<file path="src/rtl/ul_coeff_loader.sv">
// Write-side sequencer for the FIR coefficient memory: streams one coefficient set into
// consecutive memory indices, then raises the update strobe so the filter switches atomically.
module ul_coeff_loader #(
  parameter int COEFF_WIDTH      = 16,
  parameter int NOF_COEFFS       = 32,
  parameter int UPDATE_PULSE_LEN = 2
) (
  input  logic                   clk_i,
  input  logic                   rst_n_i,
  input  logic                   start_i,
  input  logic                   abort_i,
  input  logic [COEFF_WIDTH-1:0] s_coeff_data_i,
  input  logic                   s_coeff_valid_i,
  output logic                   s_coeff_ready_o,
  output logic [COEFF_WIDTH-1:0] coeff_o,
  output logic [6:0]             coeff_index_o,
  output logic                   coeff_wren_o,
  output logic                   coeff_update_o,
  output logic                   busy_o,
  output logic                   done_o,
  output logic                   error_o
);

  // state  | meaning
  // IDLE   | waiting for start_i; stream not ready
  // LOAD   | accepting beats, one memory write per accepted beat
  // COMMIT | update strobe for UPDATE_PULSE_LEN cycles, then done_o

  if (NOF_COEFFS < 1 || NOF_COEFFS > 64) begin : g_bad_nof
    $error("ul_coeff_loader: NOF_COEFFS must be 1..64");
  end
  if (UPDATE_PULSE_LEN < 1) begin : g_bad_pulse
    $error("ul_coeff_loader: UPDATE_PULSE_LEN must be >= 1");
  end

  localparam int PW = (UPDATE_PULSE_LEN < 2) ? 1 : $clog2(UPDATE_PULSE_LEN + 1);
  localparam logic [6:0]    LAST_IDX  = 7'(NOF_COEFFS - 1);
  localparam logic [PW-1:0] PULSE_LEN = PW'(UPDATE_PULSE_LEN);

  typedef enum logic [1:0] {S_IDLE, S_LOAD, S_COMMIT} state_t;

  state_t                 state_q, state_d;
  logic [6:0]             beat_cnt_q, beat_cnt_d;
  logic [PW-1:0]          pulse_cnt_q, pulse_cnt_d;
  logic [COEFF_WIDTH-1:0] coeff_q, coeff_d;
  logic [6:0]             index_q, index_d;
  logic                   wren_q, wren_d;
  logic                   update_q, update_d;
  logic                   done_q, done_d;
  logic                   error_q, error_d;
  logic                   ready;
  logic                   accept;

  always_ff @(posedge clk_i or negedge rst_n_i) begin
    if (!rst_n_i) begin
      state_q     <= S_IDLE;
      beat_cnt_q  <= '0;
      pulse_cnt_q <= '0;
      coeff_q     <= '0;
      index_q     <= '0;
      wren_q      <= 1'b0;
      update_q    <= 1'b0;
      done_q      <= 1'b0;
      error_q     <= 1'b0;
    end else begin
      state_q     <= state_d;
      beat_cnt_q  <= beat_cnt_d;
      pulse_cnt_q <= pulse_cnt_d;
      coeff_q     <= coeff_d;
      index_q     <= index_d;
      wren_q      <= wren_d;
      update_q    <= update_d;
      done_q      <= done_d;
      error_q     <= error_d;
    end
  end

  always_comb begin
    state_d     = state_q;
    beat_cnt_d  = beat_cnt_q;
    pulse_cnt_d = pulse_cnt_q;
    coeff_d     = coeff_q;
    index_d     = index_q;
    wren_d      = 1'b0;
    update_d    = 1'b0;
    done_d      = 1'b0;
    error_d     = error_q;
    case (state_q)
      S_IDLE: begin
        if (start_i && !abort_i) begin
          state_d    = S_LOAD;
          beat_cnt_d = '0;
          error_d    = 1'b0;
        end
      end
      S_LOAD: begin
        if (abort_i) begin
          state_d    = S_IDLE;
          beat_cnt_d = '0;
          error_d    = 1'b1;
        end else if (accept) begin
          coeff_d = s_coeff_data_i;
          index_d = beat_cnt_q;
          wren_d  = 1'b1;
          // Counter parks on the last index instead of wrapping.
          if (beat_cnt_q == LAST_IDX) begin
            state_d     = S_COMMIT;
            pulse_cnt_d = PULSE_LEN;
          end else begin
            beat_cnt_d = beat_cnt_q + 7'd1;
          end
        end
      end
      S_COMMIT: begin
        if (pulse_cnt_q != '0) begin
          update_d    = 1'b1;
          pulse_cnt_d = pulse_cnt_q - PW'(1);
        end else begin
          done_d  = 1'b1;
          state_d = S_IDLE;
        end
      end
      default: state_d = S_IDLE;
    endcase
  end

  always_comb begin
    ready  = (state_q == S_LOAD) && !abort_i;
    accept = ready && s_coeff_valid_i;
  end

  assign s_coeff_ready_o = ready;
  assign busy_o          = (state_q != S_IDLE);
  assign coeff_o         = coeff_q;
  assign coeff_index_o   = index_q;
  assign coeff_wren_o    = wren_q;
  assign coeff_update_o  = update_q;
  assign done_o          = done_q;
  assign error_o         = error_q;

endmodule

</file>
<file path="config.mk">
export PLATFORM = asap7
export DESIGN_NAME = ul_coeff_loader
export DESIGN_NICKNAME = d
export VERILOG_FILES = /design/src/rtl/ul_coeff_loader.sv
export SDC_FILE = /design/constraint.sdc
export NUM_CORES = 1
export LEC_CHECK = 0
export BUFFER_PORTS_ARGS = -buffer_cell BUFx2_ASAP7_75t_R
export CELL_PAD_IN_SITES_DETAIL_PLACEMENT = 0
export CELL_PAD_IN_SITES_GLOBAL_PLACEMENT = 2
export CORE_MARGIN = 1
export CORE_UTILIZATION = 38
export CORNER = WC
export DETAILED_ROUTE_END_ITERATION = 6
export PLACE_DENSITY = 0.95
export SLEW_MARGIN = 20
export SYNTH_ARGS = -nofsm -noshare
export SYNTH_HDL_FRONTEND = slang
export SYNTH_SLANG_ARGS = --single-unit
</file>
<file path="constraint.sdc">
# times in ps, capacitances in fF
create_clock -name clk_i -period 880 [get_ports clk_i]
set_input_delay 44 -clock clk_i [delete_from_list [all_inputs] [get_ports clk_i]]
set_output_delay 44 -clock clk_i [all_outputs]
set_load 2 [all_outputs]
</file>
<file path="asap7_excerpts/config.mk">
# From asap7/config.mk (excerpt)
# A value set with ?= is a default, which the design's own settings replace.
export DONT_USE_CELLS          = *x1p*_ASAP7* *xp*_ASAP7*
export DONT_USE_CELLS          += SDF* ICG*
export MIN_ROUTING_LAYER       ?= M2
export MIN_CLK_ROUTING_LAYER   ?= M4
export MAX_ROUTING_LAYER       ?= M7
</file>
<file path="asap7_excerpts/tech.lef">
# From asap7/lef/asap7_tech_1x_201209.lef (excerpt)
LAYER M2
  TYPE ROUTING ;
  DIRECTION HORIZONTAL ;
  WIDTH 0.018 ;
  PITCH 0.045 0.036 ;
END M2
LAYER M3
  TYPE ROUTING ;
  DIRECTION VERTICAL ;
  PITCH 0.036 ;
  WIDTH 0.018 ;
END M3
LAYER M4
  TYPE ROUTING ;
  DIRECTION HORIZONTAL ;
  PITCH 0.048 ;
  WIDTH 0.024 ;
END M4
LAYER M5
  TYPE ROUTING ;
  DIRECTION VERTICAL ;
  PITCH 0.048 ;
  WIDTH 0.024 ;
END M5
LAYER M6
  TYPE ROUTING ;
  DIRECTION HORIZONTAL ;
  PITCH 0.064 ;
  WIDTH 0.032 ;
END M6
LAYER M7
  TYPE ROUTING ;
  DIRECTION VERTICAL ;
  PITCH 0.064 ;
  WIDTH 0.032 ;
  TYPE ROUTING ;
  DIRECTION VERTICAL ;
END M7
# From asap7/lef/asap7sc7p5t_28_R_1x_220121a.lef (excerpt)
SITE asap7sc7p5t
  CLASS CORE ;
  SIZE 0.054 BY 0.270 ;
END asap7sc7p5t
</file>
<file path="asap7_excerpts/setRC.tcl">
# From asap7/setRC.tcl (excerpt)
# kohm/um and fF/um, for estimates until the routed wires are extracted.
set_layer_rc -layer M2 -resistance 4.62311E-02 -capacitance 1.84542E-01
set_layer_rc -layer M3 -resistance 3.63251E-02 -capacitance 1.53955E-01
set_layer_rc -layer M4 -resistance 2.03083E-02 -capacitance 1.89434E-01
set_layer_rc -layer M5 -resistance 1.93005E-02 -capacitance 1.71593E-01
set_layer_rc -layer M6 -resistance 1.18619E-02 -capacitance 1.76146E-01
set_layer_rc -layer M7 -resistance 1.25311E-02 -capacitance 1.47030E-01
set_wire_rc -signal -resistance 3.23151E-02 -capacitance 1.73323E-01
set_wire_rc -clock -resistance 5.13971E-02 -capacitance 1.44549E-01
</file>
<file path="asap7_excerpts/cells.lib">
/* An excerpt, not the whole library; the values are those that the flow read. Cells: for some kinds
   of gate, the type with the most total area after synthesis (run 1). Some cells of the worst setup
   path after synthesis (run 1) are included. Delay tables are given for some arcs of that path, cut
   to the rows and columns near its slews and loads. Of an arc's conditions, only those that set its
   delay on the path are kept. Further tables are examples, with their first few index points only.
   All files have the units and conditions of the first. Everything else is left out. */
/* asap7/lib/NLDM/asap7sc7p5t_AO_RVT_SS_nldm_211120.lib.gz */
library (asap7sc7p5t_AO_RVT_SS_nldm_211120) {
  delay_model : table_lookup;
  capacitive_load_unit (1,ff);
  leakage_power_unit : "1pW";
  time_unit : "1ps";
  voltage_unit : "1V";
  nom_temperature : 100;
  nom_voltage : 0.63;
  operating_conditions (PVT_0P63V_100C) {
    process : 1;
    temperature : 100;
    voltage : 0.63;
  }
  lu_table_template (delay_template_7x7_x1) {
    variable_1 : input_net_transition;
    variable_2 : total_output_net_capacitance;
  }
  cell (AO21x1_ASAP7_75t_R) {
    area : 0.08748;
    leakage_power () {
      value : 1595.57;
    }
    pin (Y) {
      direction : output;
      function : "(A1 * A2) + (B)";
      max_capacitance : 46.08;
    }
    pin (A1) {
      direction : input;
      capacitance : 0.514506;
    }
    pin (A2) {
      direction : input;
      capacitance : 0.528252;
    }
    pin (B) {
      direction : input;
      capacitance : 0.529141;
    }
  }
  cell (AO22x2_ASAP7_75t_R) {
    area : 0.1458;
    pin (Y) {
      direction : output;
      function : "(A1 * A2) + (B1 * B2)";
      max_capacitance : 92.16;
      timing () {
        related_pin : "A2";
        timing_sense : positive_unate;
        timing_type : combinational;
        when : "(A1 * !B1 * B2)";
        cell_rise (delay_template_7x7_x1) {
          index_1 ("10, 20, 40, 80");
          index_2 ("1.44, 2.88");
          values ( \
            "33.6226, 39.6272", \
            "36.7082, 42.6879", \
            "43.5504, 49.5259", \
            "54.4417, 60.5584" \
          );
        }
      }
    }
    pin (A1) {
      direction : input;
      capacitance : 0.470834;
    }
    pin (A2) {
      direction : input;
      capacitance : 0.516788;
    }
    pin (B1) {
      direction : input;
      capacitance : 0.504317;
    }
    pin (B2) {
      direction : input;
      capacitance : 0.543511;
    }
  }
}
/* asap7/lib/NLDM/asap7sc7p5t_INVBUF_RVT_SS_nldm_220122.lib.gz */
library (asap7sc7p5t_INVBUF_RVT_SS_nldm_211120) {
  lu_table_template (delay_template_7x7_x1) {
    variable_1 : input_net_transition;
    variable_2 : total_output_net_capacitance;
  }
  cell (BUFx4f_ASAP7_75t_R) {
    area : 0.11664;
    pin (Y) {
      direction : output;
      function : "A";
      max_capacitance : 184.32;
      timing () {
        related_pin : "A";
        timing_sense : positive_unate;
        timing_type : combinational;
        cell_fall (delay_template_7x7_x1) {
          index_1 ("20, 40, 80");
          index_2 ("2.88, 5.76");
          values ( \
            "31.4615, 36.0107", \
            "38.3985, 42.9951", \
            "48.8847, 53.7715" \
          );
        }
      }
    }
    pin (A) {
      direction : input;
      capacitance : 0.948612;
    }
  }
  cell (INVx1_ASAP7_75t_R) {
    area : 0.04374;
    leakage_power () {
      value : 707.158;
    }
    pin (Y) {
      direction : output;
      function : "!A";
      max_capacitance : 46.08;
    }
    pin (A) {
      direction : input;
      capacitance : 0.578766;
    }
  }
  cell (INVx2_ASAP7_75t_R) {
    area : 0.05832;
    pin (Y) {
      direction : output;
      function : "!A";
      max_capacitance : 92.16;
      timing () {
        related_pin : "A";
        timing_sense : negative_unate;
        timing_type : combinational;
        cell_rise (delay_template_7x7_x1) {
          index_1 ("10, 20");
          index_2 ("1.44, 2.88, 5.76");
          values ( \
            "10.9434, 15.7006, 24.985", \
            "14.43, 19.3887, 28.6687" \
          );
        }
      }
    }
    pin (A) {
      direction : input;
      capacitance : 1.10936;
    }
  }
}
/* asap7/lib/NLDM/asap7sc7p5t_SEQ_RVT_SS_nldm_220123.lib */
library (asap7sc7p5t_SEQ_RVT_SS_nldm_220123) {
  lu_table_template (delay_template_7x7) {
    variable_1 : input_net_transition;
    variable_2 : total_output_net_capacitance;
  }
  power_lut_template (passive_power_template_7x1) {
    variable_1 : input_transition_time;
  }
  cell (DFFASRHQNx1_ASAP7_75t_R) {
    area : 0.37908;
    leakage_power () {
      value : 4004.39;
    }
    pin (QN) {
      direction : output;
      function : "IQN";
      max_capacitance : 46.08;
      timing () {
        related_pin : "CLK";
        timing_sense : non_unate;
        timing_type : rising_edge;
        cell_fall (delay_template_7x7) {
          index_1 ("5, 10, 20");
          index_2 ("0.72, 1.44");
          values ( \
            "80.3453, 89.6984", \
            "82.1774, 91.5516", \
            "85.879, 95.2297" \
          );
        }
      }
    }
    pin (CLK) {
      direction : input;
      capacitance : 0.433982;
      internal_power () {
        when : "(!D * !RESETN * !SETN * !QN)";
        rise_power (passive_power_template_7x1) {
          index_1 ("5, 10");
          values ( \
            "0.212268, 0.210696" \
          );
        }
      }
    }
    pin (D) {
      direction : input;
      capacitance : 0.527811;
    }
    pin (RESETN) {
      direction : input;
      capacitance : 0.704025;
    }
    pin (SETN) {
      direction : input;
      capacitance : 1.02641;
    }
    ff (IQN,IQNN) {
      clear : "!SETN";
      clocked_on : "CLK";
      next_state : "!D";
      preset : "!RESETN";
    }
  }
}
/* asap7/lib/NLDM/asap7sc7p5t_SIMPLE_RVT_SS_nldm_211120.lib.gz */
library (asap7sc7p5t_SIMPLE_RVT_SS_nldm_211120) {
  lu_table_template (delay_template_7x7_x1) {
    variable_1 : input_net_transition;
    variable_2 : total_output_net_capacitance;
  }
  cell (AND2x2_ASAP7_75t_R) {
    area : 0.08748;
    leakage_power () {
      value : 2258.46;
    }
    pin (Y) {
      direction : output;
      function : "(A * B)";
      max_capacitance : 92.16;
    }
    pin (A) {
      direction : input;
      capacitance : 0.447496;
    }
    pin (B) {
      direction : input;
      capacitance : 0.490388;
    }
  }
  cell (AND2x4_ASAP7_75t_R) {
    area : 0.1458;
    pin (Y) {
      direction : output;
      function : "(A * B)";
      max_capacitance : 184.32;
      timing () {
        related_pin : "B";
        timing_sense : positive_unate;
        timing_type : combinational;
        cell_rise (delay_template_7x7_x1) {
          index_1 ("20, 40");
          index_2 ("5.76, 11.52");
          values ( \
            "37.3114, 47.2811", \
            "43.4613, 53.421" \
          );
        }
      }
    }
    pin (A) {
      direction : input;
      capacitance : 0.952813;
    }
    pin (B) {
      direction : input;
      capacitance : 0.914873;
    }
  }
  cell (NAND2x2_ASAP7_75t_R) {
    area : 0.1458;
    pin (Y) {
      direction : output;
      function : "(!A) + (!B)";
      max_capacitance : 92.16;
      timing () {
        related_pin : "B";
        timing_sense : negative_unate;
        timing_type : combinational;
        cell_fall (delay_template_7x7_x1) {
          index_1 ("20, 40, 80");
          index_2 ("1.44, 2.88, 5.76");
          values ( \
            "13.8464, 17.4987, 23.9014", \
            "17.7914, 22.8616, 30.7435", \
            "22.7876, 29.7979, 40.5806" \
          );
        }
      }
    }
    pin (A) {
      direction : input;
      capacitance : 1.79122;
    }
    pin (B) {
      direction : input;
      capacitance : 1.91095;
    }
  }
  cell (NOR2x2_ASAP7_75t_R) {
    area : 0.1458;
    pin (Y) {
      direction : output;
      function : "(!A * !B)";
      max_capacitance : 92.16;
      timing () {
        related_pin : "A";
        timing_sense : negative_unate;
        timing_type : combinational;
        cell_rise (delay_template_7x7_x1) {
          index_1 ("10, 20, 40");
          index_2 ("1.44, 2.88, 5.76");
          values ( \
            "15.4182, 20.1236, 29.3845", \
            "18.1916, 22.9273, 32.2233", \
            "21.93, 27.5243, 37.4009" \
          );
        }
      }
    }
    pin (A) {
      direction : input;
      capacitance : 1.81013;
    }
    pin (B) {
      direction : input;
      capacitance : 1.92722;
    }
  }
  cell (OR3x1_ASAP7_75t_R) {
    area : 0.08748;
    leakage_power () {
      value : 1201.74;
    }
    pin (Y) {
      direction : output;
      function : "(A) + (B) + (C)";
      max_capacitance : 46.08;
    }
    pin (A) {
      direction : input;
      capacitance : 0.549179;
    }
    pin (B) {
      direction : input;
      capacitance : 0.510903;
    }
    pin (C) {
      direction : input;
      capacitance : 0.511424;
    }
  }
}
</file>
## After elaboration in Yosys (flattened, before gate mapping)

Cells that the tools add are included.

- Flip-flop bits (word level): 38
- Output and inout bits: 29

- Add/subtract/negate cells: 2
- Equal/unequal tests: 13
- Mux-type cells: 24
- Bitwise gates (word level): 1
- Reduce and logical (&&, ||, !) cells: 14

Operators by type and width:

| operator | count |
|---|---|
| 2-to-1 mux 7 bit | 4 |
| 2-to-1 mux 2 bit | 7 |
| inequality test 2 bit, second input constant | 7 |
| case mux 7 bit (2 select lines) | 1 |
| 2-to-1 mux 1 bit | 9 |
| inequality test 3 bit, second input constant | 3 |
| AND reduction 4 bit | 2 |
| nonzero test 2 bit | 4 |
| adder 7 x 1 -> 7 bit, second input constant | 1 |
| equality test 7 x 5 -> 1 bit, second input constant | 1 |
| case mux 2 bit (3 select lines) | 1 |
| AND reduction 3 bit | 2 |
| AND reduction 5 bit | 1 |
| case mux 2 bit (2 select lines) | 1 |
| logical AND 1 bit | 3 |
| equality test 2 x 1 -> 1 bit, second input constant | 1 |
| equality test 2 bit, second input constant | 1 |
| logical NOT 2 bit | 1 |
| case mux 1 bit (2 select lines) | 1 |
| subtractor 2 x 1 -> 2 bit, second input constant | 1 |
| logical NOT 1 bit | 1 |
| inverter 1 bit | 1 |

## Logic depth before layout (Yosys ltp)

Gate-level depths: netlist (run 1).

- Word-level depth: 6
- Mapped depth: 8

## Worst setup path after synthesis (run 1)

Ideal clock, no wire load.

- Kind: register to register
- From: register state_q[0]
- To: register beat_cnt_q[1]
- Library setup time: 34.2 ps
- Arrival: 323.0 ps
- Path slack: 522.8 ps
- Cell stages (with the launch flop): 9
- Buffers on the path: 2
- Cells stage by stage: DFFASRHQNx1 > BUFx4f > NOR2x2 > AND2x4 > NAND2x2 > INVx2 > BUFx6f > AND2x2 > AO22x2

- Cells in the longest elaborated chain, start to end: 5
- Elaborated cells on any way between the ends: 10

RTL lines:

| what | line | source |
|---|---|---|
| from (decl) | 42 | `state_t state_q, state_d;` |
| from (signal assigned) | 66 | `state_q <= state_d;` |
| equality test 2 x 1 -> 1 bit | 128 | `ready = (state_q == S_LOAD) && !abort_i;` |
| logical AND 1 bit | 128 |  |
| net s_coeff_ready_o | 14 | `output logic s_coeff_ready_o,` |
| logical AND 1 bit | 129 | `accept = ready && s_coeff_valid_i;` |
| inequality test 3 bit (no source line) | - |  |
| AND reduction 4 bit (no source line) | - |  |
| to (signal assigned) | 67 | `beat_cnt_q <= beat_cnt_d;` |
| to (decl) | 43 | `logic [6:0] beat_cnt_q, beat_cnt_d;` |

The timed path passes the listed nets, and every way through them passes these cells.
A chain may end at the register's enable or synchronous reset.

## Worst setup path after layout (run 1)

- From: register state_q[0]
- To: register beat_cnt_q[4]

- Cells in the longest elaborated chain, start to end: 5
- Elaborated cells on any way between the ends: 10

RTL lines:

| what | line |
|---|---|
| equality test 2 x 1 -> 1 bit | 88, 128 |
| logical AND 1 bit | 128 |
| logical AND 1 bit | 129 |
| inequality test 3 bit (no source line) | - |
| AND reduction 4 bit (no source line) | - |

Parallel ways exist; a longest one is shown, timed or not.

## The excerpt's cells in the synthesized netlist (run 1)

Cells by type:

| cell type | count | area of all instances (um^2) |
|---|---|---|
| DFFASRHQNx1 | 38 | 14.405 |
| AO21x1 | 22 | 1.925 |
| AND2x2 | 20 | 1.750 |
| INVx1 | 40 | 1.750 |
| OR3x1 | 8 | 0.700 |
| AND2x4 | 1 | 0.146 |
| AO22x2 | 1 | 0.146 |
| NAND2x2 | 1 | 0.146 |
| NOR2x2 | 1 | 0.146 |
| BUFx4f | 1 | 0.117 |
| INVx2 | 1 | 0.058 |
| types not in the excerpt (20) | 51 | 5.278 |
| all cells | 185 | 26.565 |

## Slew, load and delay along the worst setup path after synthesis (run 1)

Ideal clock, no wire load.

- Kind: register to register
- Launch clock arrival: 0.0 ps

Arcs:

| cell type | arc | edge in and out | input transition (ps) | load capacitance (fF) | arc delay (ps) | arrival at the output (ps) |
|---|---|---|---|---|---|---|
| DFFASRHQNx1 | CLK->QN | rise->fall | 0.0 | 0.95 | 81.5 | 81.5 |
| BUFx4f | A->Y | fall->fall | 38.1 | 5.61 | 42.1 | 123.6 |
| NOR2x2 | A->Y | fall->rise | 21.7 | 2.31 | 21.4 | 145.0 |
| AND2x4 | B->Y | rise->rise | 24.7 | 6.50 | 40.0 | 185.0 |
| NAND2x2 | B->Y | rise->fall | 30.6 | 2.12 | 18.0 | 203.0 |
| INVx2 | A->Y | fall->rise | 19.7 | 3.68 | 21.8 | 224.9 |
| BUFx6f | A->Y | rise->rise | 30.1 | 4.92 | 32.1 | 256.9 |
| AND2x2 | B->Y | rise->rise | 18.4 | 1.58 | 32.9 | 289.8 |
| AO22x2 | A2->Y | rise->rise | 20.7 | 0.53 | 33.2 | 323.0 |

- Arrival: 323.0 ps
- Required time: 845.8 ps
- Path slack: 522.8 ps

==> results of run 1 <==
==> kinds of logic after synthesis <==
logic type	count (synthesis)	share of synthesized area (%)
AOI/OAI and AO/OA	44	17.56
and+or+nand+nor	50	17.34
DFF	38	54.23
buffers and inverters	52	10.70
other	1	0.1647
==> layout make-up <==
class / instances / share of cell area (%)
clock buffers: 6 / 1.612
multi-input cells: 94 / 27.71
clock inverters: 2 / 0.4357
flip-flops and latches: 38 / 43.05
repair buffers: 53 / 11.59
inverters: 41 / 5.403
well taps: 60 / 5.229
tie cells: 38 / 4.967
==> per-layer routing <==
metal | vias up | routed length, um
M1 | 716 | -
M2 | 1003 | 188
M3 | 95 | 212
M4 | 33 | 36
M5 | 0 | 26
M6 | 0 | 0
M7 | - | 0
==> critical path, delay by kind of cell (launching register included) <==
family          cells  cell delay [ps]
buf+inv             1              106
simple gates        3              154
compound gates      2              143
flops               1              138
==> how the worst min path moves through the flow <==
stage | cells after the start | start | end
global route | 3 | s_coeff_data_i[1] | coeff_o[1]$_DFFE_PN0P_
global placement | 2 | abort_i | state_q[0]$_DFFE_PN0P_
floorplan | 0 | rst_n_i | beat_cnt_q[0]$_DFFE_PN0P_
detailed placement | 2 | abort_i | state_q[0]$_DFFE_PN0P_
finish | 2 | rst_n_i | error_o$_DFFE_PN0P_
CTS | 2 | s_coeff_valid_i | pulse_cnt_q[1]$_DFFE_PN0P_
==> where the power goes <==
group          switching (mW)  total, mW  internal (mW)  leakage, nW
Combinational          0.0139     0.0265         0.0124          223
Clock                  0.0131     0.0214        0.00832         10.1
Sequential            0.00260     0.0412         0.0385         82.8
==> flip-flops by register name, indices dropped and copies added, names as in the netlist <==
signal	count
beat_cnt_q	7
coeff_index_o	7
coeff_o	16
coeff_update_o	1
coeff_wren_o	1
done_o	1
error_o	1
pulse_cnt_q	2
state_q	2
==> stage by stage <==
step                utilization, %  worst slack (ps)  cell area [um2]
CTS                          49.44             322.7            33.30
detailed placement           48.20             332.0            32.47
global route                 49.68             297.8            33.46
global placement             48.20             341.1            32.47
finish                       49.68             328.1            33.46
floorplan                        -             522.8            28.18
==> cell usage in the layout (no fill, tap or decap) <==
| master | n |
|---|---|
| INVx2 | 1 |
| AO32x1 | 2 |
| AND5x1 | 1 |
| OR4x1 | 1 |
| OA21x2 | 4 |
| NOR2x1 | 6 |
| NAND2x1 | 6 |
| AND4x1 | 1 |
| TIEHIx1 | 38 |
| AOI21x1 | 3 |
| OAI21x1 | 1 |
| NOR2x2 | 1 |
| OR3x1 | 8 |
| DFFASRHQNx1 | 38 |
| AOI22x1 | 1 |
| BUFx3 | 1 |
| OAI22x1 | 1 |
| OA211x2 | 5 |
| AO21x1 | 22 |
| BUFx2 | 57 |
| OR2x2 | 1 |
| AND2x2 | 20 |
| BUFx8 | 1 |
| AOI211x1 | 1 |
| AO22x2 | 1 |
| INVx1 | 40 |
| AND3x1 | 3 |
| AO221x1 | 3 |
| NAND2x2 | 1 |
| INVx3 | 2 |
| AND2x4 | 1 |
==> out/qor.txt, run 1 <==
GR peak layer = M2
Chip Height = 10.36 um
M4 Use GR = 2.380%
PwrDens = 2664 nW/um2
Layout filler cell count = 394
Worst R2R Start = state_q[0]$_DFFE_PN0P_
Placed cells = 320
Clk sinks = 38
Largest net degree at the start of global routing = 39
Avg Vias per Cell = 5.563
Post-synthesis instance area = 26.57 um2
Post-Syn Instances = 185
Max clock buf depth = 2
Max Clk Rate = 1812 MHz
Post-synth cell types = 31
Hold Slack = -1.149 ps
RSZ-0062 raised after global routing = no
Slew Limit Fails = 0
List of most frequent post-synthesis cells = 40 x INVx1, 38 x DFFASRHQNx1, 22 x AO21x1
First-pass GRT wire length = 771 um
Clock slew at reported path FFs = 53 ps
Hold/Removal Path Class = input port to async pin
Die area = 107.4 um2
Later-pin clock latency in the skew report = 80 ps
WP data arrival = 625 ps
IO Count = 50
Cell Count, Final, Fillers Out = 332
# H-tree levels = 2
Final #Nets = 292
Post-DRT Antenna Nets = 0
IO buf count = 49
Setup violators final = 0
Crit-path cells = NOR2x2 > AND2x4 > NAND2x2 > INVx2 > OA211x2 > AO221x1
Vias in the first global route = 1794
# rows = 30
Pleak = 315.9 nW
Layout cell share with drive strength beyond 1 = 35.29%
DRC violations left = 0
Area growth from synthesis to layout = 25.96%
Asr flop ratio synth = 100.0%
Starting Density = 39.44%
Setup TNS Final = 0 ps
VDD IR max = 706.7 uV
Final worst-path cycle share = 62.72%
Multi-input gate area = 9.273 um2
CP required = 953 ps
Post-synth top area cell = DFFASRHQNx1
Most frequent cell after synthesis = INVx1
Worst path max stage delay = 138 ps
Crit path from = state_q[0]$_DFFE_PN0P_
Antenna Cells = 0
Grt M3 use = 10.42%
Post_cts resized = 0
Grt ovf = 0
Least-Margin Pin Slew = 184.2 ps
Failing checks = negative hold slack
RePlAce Congestion = 0.4953
CTS tree = built
Crit end category = flop
Crit Path Max Fanout = 33
Die width = 10.36 um
Max Cap Viol = 0
Worst Reg-to-Reg Cells = 6
Area share of the largest cell type after synthesis = 54.23%
R2r setup slk = 328 ps
Mean post-synth cell area = 0.1436 um2
Top_reg_cell synth = DFFASRHQNx1
CTS Hold Bufs = 2
CP Capture Point = beat_cnt_q[4]$_DFFE_PN0P_
Synthesis Warnings = 1
DR vias = 1847
GRT Total Usage = 5.508%
Slew HR = 42.45%
Synth area leaders = DFFASRHQNx1 54%, AO21x1 7.2%, AND2x2 6.6%
DR WL/cell = 1.395 um
Part of the Yosys area used for sequential elements = 54.23%
CTS Buf Count = 5
Setup crit start kind = flop
CTS root buffer = BUFx2
Core Box Area = 67.36 um2
Initial DRC count = 35
Sequential cell area = 14.41 um2
GRT M2 Usage = 11.96%
CP Class = flop to flop
Skew final = 8.608 ps
Post-CTS setup buffers = 0
Post-synthesis register bit count = 38
RR Endpoint = beat_cnt_q[4]$_DFFE_PN0P_
Power Total = 0.08916 mW
Critical path's slowest cell = DFFASRHQNx1
DR pass1 iterations = 4
Status = finished with violations
Minimum clock period = 551.9 ps
Dpl hpwl = 336.6 um
Hold Violations, Final = 1
DRT Wirelength = 463 um
Power figures use the tool's default switching activity.
==> inputs of run 2 (changes only) <==
- CORE_UTILIZATION: 38 -> 35
- PLACE_DENSITY: 0.95 -> 0.89
- clock period: 880 -> 550 ps (I/O delays scaled with it)
==> run 2 against run 1 <==
Net effect:
- the run now ends clean
- core utilization fell by 0.70 points
- sequential share of layout area fell by 2.4 points
- critical path type unchanged
- flip-flop and latch count unchanged
- final cell count increased by 7.2%
- combinational power rose by 69%
- die area rose by 6.9%
- largest power group unchanged
- sequential power grew 60%
- non-clock buffer count rose by 23
- global-route usage about the same
==> out/qor.txt, run 2 (synthesized netlist as in run 1, its figures left out) <==
Post-DRT Antenna Nets = 0 (unchanged)
Layout filler cell count = 417 (+5.8%)
Slew Limit Fails = 0 (unchanged)
Largest net degree at the start of global routing = 34 (-13%)
RSZ-0062 raised after global routing = no
Dpl hpwl = 365.5 um (+8.6%)
First-pass GRT wire length = 792 um (+2.7%)
DR vias = 1950 (+5.6%)
Multi-input gate area = 9.273 um2 (unchanged)
R2r setup slk = 98 ps (-230 ps)
Post_cts resized = 0 (unchanged)
Critical path's slowest cell = DFFASRHQNx1
Sequential cell area = 14.41 um2 (unchanged)
Later-pin clock latency in the skew report = 80 ps (about the same)
RR Endpoint = beat_cnt_q[4]$_DFFE_PN0P_
Core Box Area = 72.32 um2 (+7.4%)
DRT Wirelength = 504 um (+8.9%)
WP data arrival = 529 ps (-96 ps)
# H-tree levels = 2 (unchanged)
Hold path depth = 4
CTS tree = built
Minimum clock period = 451.9 ps (-100.0 ps)
Grt ovf = 0 (unchanged)
DRC violations left = 0 (unchanged)
Hold/Removal Path Class = input port to flop
Initial DRC count = 48 (+37%)
Least-Margin Pin Slew = 183.0 ps (-1.143 ps)
Status = completed
Worst path max stage delay = 136 ps (-2 ps)
CTS Buf Count = 5 (unchanged)
Place WS = 95.66 ps (-236.3 ps)
Chip Height = 10.71 um (+3.4%)
CP Class = flop to flop
Crit end category = flop
VDD IR max = 1104 uV (+56%)
DR pass1 iterations = 4 (unchanged)
Hold Violations, Final = 0 (-1)
Commonest non-fill, non-tap cell in the layout = BUFx2
IO Count = 50 (unchanged)
Max Cap Viol = 0 (unchanged)
Vias in the first global route = 1896 (+5.7%)
Max reg flops = 16 (unchanged)
Max clock buf depth = 2 (unchanged)
Final #Nets = 315 (+7.9%)
Avg Vias per Cell = 5.478 (-1.5%)
Setup crit start kind = flop
# rows = 31 (+3.3%)
Buf/Inv on CP = 1 (unchanged)
Layout cell share with drive strength beyond 1 = 40.14% (+4.8 points)
Pleak = 344.4 nW (+9.0%)
Slew HR = 42.81% (+0.36 points)
Die width = 10.71 um (+3.4%)
IO buf count = 49 (unchanged)
Max Clk Rate = 2213 MHz (+22%)
Worst R2R Start = state_q[0]$_DFFE_PN0P_
Starting Density = 36.73% (-2.7 points)
Area growth from synthesis to layout = 33.31%
Setup TNS Final = 0 ps (unchanged)
RePlAce Congestion = 0.5039 (+1.7%)
Clock slew at reported path FFs = 48 ps (-5 ps)
Hold Crit Endpoint = state_q[0]$_DFFE_PN0P_
CP top delay family = compound AO/OA/AOI/OAI gates
Crit Path Max Fanout = 33 (unchanged)
Worst Reg-to-Reg Cells = 6 (unchanged)
Skew final = 8.507 ps (-0.1009 ps)
Clk sinks = 38 (unchanged)
CTS root buffer = BUFx2
Die area = 114.7 um2 (+6.9%)
Final worst-path cycle share = 82.17% (+19 points)
Hold Path Origin = start_i
PwrDens = 4226 nW/um2 (+59%)
Final setup margin = 98.07 ps (-230.0 ps)
Antenna Cells = 0 (unchanged)
Commonest cells after routing, fill and taps aside = 79 x BUFx2, 40 x INVx1, 38 x DFFASRHQNx1, 38 x TIEHIx1, 22 x AO21x1
CP required = 627 ps (-326 ps)
Setup violators final = 0 (unchanged)
Crit-path cells = NOR2x2 > AND2x4 > NAND2x2 > INVx2 > OA211x2 > AO221x1
DR WL/cell = 1.416 um (+1.5%)
GRT Total Usage = 5.510% (about the same)
run 2: cell types whose count changed in the layout (fill, tap and decap cells not counted):
cell / previous run / this run
BUFx10: 0 / 2
BUFx8: 1 / 0
BUFx2: 57 / 79
INVx3: 2 / 0
BUFx6f: 0 / 2
BUFx3: 1 / 0
run 2: per-layer routing:
metal	global-route usage (%)	up-vias	wire length, um
M4	2.416	35	40
M1	-	761	-
M7	0	-	0
M2	11.00	1057	193
M5	2.588	0	27
M6	0	0	0
M3	11.03	97	243
run 2: worst min-delay path: stages:
cell,delay [ps]
BUFx2,25
NAND2x1,15
AOI211x1,22
BUFx2,28
run 2: through the flow:
step	util [%]	instance area [um2]	total power [mW]	cells	hold WS (ps)
6_report	48.97	35.41	0.1497	356	8.941
5_1_grt	48.97	35.41	0.1560	356	7.391
3_5_place_dp	45.48	32.89	0.1104	325	44.27
2_1_floorplan	-	28.18	0.09376	222	-0.7478
4_1_cts	48.97	35.41	0.1512	356	5.708
3_3_place_gp	45.08	32.60	0.1097	323	61.30
run 2: power breakdown:
group	switching, mW	leakage (nW)	total, mW	internal (mW)
registers	0.00412	82.8	0.0658	0.0616
logic	0.0229	248	0.0448	0.0216
clock network	0.0199	13.2	0.0391	0.0192
run 2: worst max path at each step:
stage,to,slack (ps),startpoint,depth (start not counted)
global placement,beat_cnt_q[4]$_DFFE_PN0P_,104,state_q[0]$_DFFE_PN0P_,6
floorplan,beat_cnt_q[1]$_DFFE_PN0P_,193,state_q[0]$_DFFE_PN0P_,8
finish,beat_cnt_q[4]$_DFFE_PN0P_,98,state_q[0]$_DFFE_PN0P_,6
global route,beat_cnt_q[4]$_DFFE_PN0P_,79,state_q[0]$_DFFE_PN0P_,6
CTS,beat_cnt_q[4]$_DFFE_PN0P_,93,state_q[0]$_DFFE_PN0P_,6
detailed placement,beat_cnt_q[4]$_DFFE_PN0P_,96,state_q[0]$_DFFE_PN0P_,6
run 2: cell type report:
class	count	area share, %
sequential	38	40.68
multi-input combinational	94	26.18
timing repair buffer	76	16.06
inverter	41	5.105
tap	62	5.105
tie	38	4.693
clock buffer	7	2.182
run 2: what timing repair did:
action                                  CTS  global route
hold endpoints to repair                 30             0
setup buffers                             0             0
hold buffers                             24             0
endpoints found under the setup margin    0             0
==> inputs of run 3 (changes only) <==
- CORE_UTILIZATION: 35 -> 32
- PLACE_DENSITY: 0.89 -> 0.87
- clock period: 550 -> 390 ps (I/O delays scaled with it)
==> run 3 against run 2 <==
Net effect:
- register-to-register slack got worse by 81 ps
- die area grew 7.6%
- first-iteration DRC count grew 10%
- clock skew down 0.80 ps
- fmax increased by 21%
- largest cell class unchanged
==> out/qor.txt, run 3 (synthesized netlist as in run 1, its figures left out) <==
Hold/Removal Path Class = input port to flop
# H-tree levels = 2 (unchanged)
Worst path max stage delay = 132 ps (-4 ps)
Later-pin clock latency in the skew report = 77 ps (-3 ps)
GRT Total Usage = 5.401% (-0.11 points)
Largest net degree at the start of global routing = 26 (-24%)
Setup violators final = 0 (unchanged)
Pleak = 364.2 nW (+5.8%)
DR pass1 iterations = 3 (-1)
Status = completed
Buf/Inv on CP = 0 (-1)
DR WL/cell = 1.373 um (-3.0%)
Commonest cells after routing, fill and taps aside = 88 x BUFx2, 40 x INVx1, 38 x DFFASRHQNx1, 38 x TIEHIx1, 22 x AO21x1
Avg Vias per Cell = 5.297 (-3.3%)
Crit Path Max Fanout = 6 (-82%)
Chip Height = 11.11 um (+3.7%)
Multi-input gate area = 9.287 um2 (+0.16%)
Crit end category = flop
CTS tree = built
Setup crit start kind = flop
IO Count = 50 (unchanged)
Max Clk Rate = 2680 MHz (+21%)
Final core utilization = 44.88% (-4.1 points)
First-pass GRT wire length = 864 um (+9.1%)
Layout cell share with drive strength beyond 1 = 42.43% (+2.3 points)
Core Box Area = 80.83 um2 (+12%)
RePlAce Congestion = 0.5116 (+1.5%)
Commonest non-fill, non-tap cell in the layout = BUFx2
Post-DRT Antenna Nets = 0 (unchanged)
Least-Margin Pin Slew = 171.4 ps (-11.57 ps)
Cell Count, Final, Fillers Out = 370 (+3.9%)
Max Cap Viol = 0 (unchanged)
DR vias = 1960 (+0.51%)
Final worst-path cycle share = 95.68% (+14 points)
Final #Nets = 324 (+2.9%)
Slew Limit Fails = 0 (unchanged)
Setup TNS Final = 0 ps (unchanged)
RSZ-0062 raised after global routing = no
Clock slew at reported path FFs = 52 ps (+4 ps)
Die area = 123.5 um2 (+7.6%)
Dpl hpwl = 372 um (+1.8%)
Starting Density = 32.86% (-3.9 points)
CP top delay family = flip-flops
Post-CTS setup buffers = 0 (unchanged)
Slew HR = 46.42% (+3.6 points)
Antenna Cells = 0 (unchanged)
PwrDens = 5829 nW/um2 (+38%)
Minimum clock period = 373.2 ps (-78.78 ps)
Initial DRC count = 53 (+10%)
Critical path's slowest cell = DFFASRHQNx1
Die width = 11.11 um (+3.7%)
CP Class = flop to flop
IO buf count = 49 (unchanged)
DRC violations left = 0 (unchanged)
Max clock buf depth = 2 (unchanged)
Area growth from synthesis to layout = 36.55%
WP data arrival = 430 ps (-99 ps)
# rows = 33 (+6.5%)
Crit-path cells = NOR2x1 > AND5x1 > AO32x1 > AO221x1
R2r setup slk = 17 ps (-81 ps)
Layout filler cell count = 453 (+8.6%)
Clk sinks = 38 (unchanged)
Vias in the first global route = 2022 (+6.6%)
Hold Violations, Final = 0 (unchanged)
CTS root buffer = BUFx2
Grt ovf = 0 (unchanged)
CP required = 447 ps (-181 ps)
Sequential cell area = 14.41 um2 (unchanged)
VDD IR max = 1396 uV (+26%)
Skew final = 7.709 ps (-0.7985 ps)
Placed cells = 337 (+3.7%)
CTS Buf Count = 5 (unchanged)
DRT Wirelength = 508 um (+0.79%)
Max reg flops = 16 (unchanged)
-- run 3: cell types whose count changed in the layout (fill, tap and decap cells not counted) --
cell    delta
OR3x2      +1
BUFx2      +9
OR3x1      -1
BUFx8      +1
BUFx10     -1
INVx2      -1
INVx3      +1
BUFx3      +1
-- run 3: worst paths after layout --
check,startpoint,endpoint,cells after the start
min in group asynchronous,rst_n_i,coeff_index_o[3]$_DFFE_PN0P_,5
worst min register to register,pulse_cnt_q[0]$_DFFE_PN0P_,pulse_cnt_q[0]$_DFFE_PN0P_,1
worst max register to register,beat_cnt_q[0]$_DFFE_PN0P_,beat_cnt_q[4]$_DFFE_PN0P_,4
max in group asynchronous,rst_n_i,coeff_o[12]$_DFFE_PN0P_,5
worst max-delay path,beat_cnt_q[0]$_DFFE_PN0P_,beat_cnt_q[4]$_DFFE_PN0P_,4
worst min-delay path,s_coeff_valid_i,pulse_cnt_q[1]$_DFFE_PN0P_,3
-- run 3: metrics by stage --
| stage | hold slack, ps | instance area, um2 | power, mW | worst slack (ps) |
|---|---|---|---|---|
| floorplan | -8.748 | 28.18 | 0.1321 | 32.81 |
| global placement | 52.42 | 33.61 | 0.1555 | 16.37 |
| detailed placement | 52.14 | 33.61 | 0.1556 | 10.15 |
| CTS | 4.812 | 36.25 | 0.2148 | 6.542 |
| global route | 2.132 | 36.28 | 0.2208 | 5.766 |
| finish | 8.038 | 36.28 | 0.2115 | 16.85 |
-- run 3: layer usage --
layer | GRT usage, % | share of wire, % | wire length [um] | vias up
M1 | - | - | - | 780
M2 | 11.10 | 37 | 188 | 1068
M3 | 10.92 | 49 | 249 | 81
M4 | 2.792 | 9.4 | 48 | 31
M5 | 1.570 | 4.1 | 21 | 0
M6 | 0 | 0 | 0 | 0
M7 | 0 | 0 | 0 | -
-- run 3: what timing repair did --
action / CTS / global route
resized for setup: 0 / 2
hold buffers: 25 / 0
endpoints found under the setup margin: 0 / 4
hold endpoints to repair: 43 / 0
-- run 3: worst register-to-register path, stage delays in order, from the launching register on --
cell	delay, ps
DFFASRHQNx1	132
NOR2x1	31
AND5x1	85
AO32x1	56
AO221x1	48
-- run 3: area by class of cell --
class                   count  share of cell area [%]
tie cells                  38                   4.582
clock buffers               8                   2.251
well taps                  66                   5.305
inverters                  41                   5.024
flip-flops and latches     38                   39.71
repair buffers             85                   17.52
multi-input cells          94                   25.60
-- run 3: report_power, final --
part           leakage, nW  total, mW  switching [mW]  internal [mW]
registers             82.8     0.0926         0.00563         0.0869
logic                  268     0.0634          0.0325         0.0307
clock network         13.2     0.0555          0.0282         0.0273
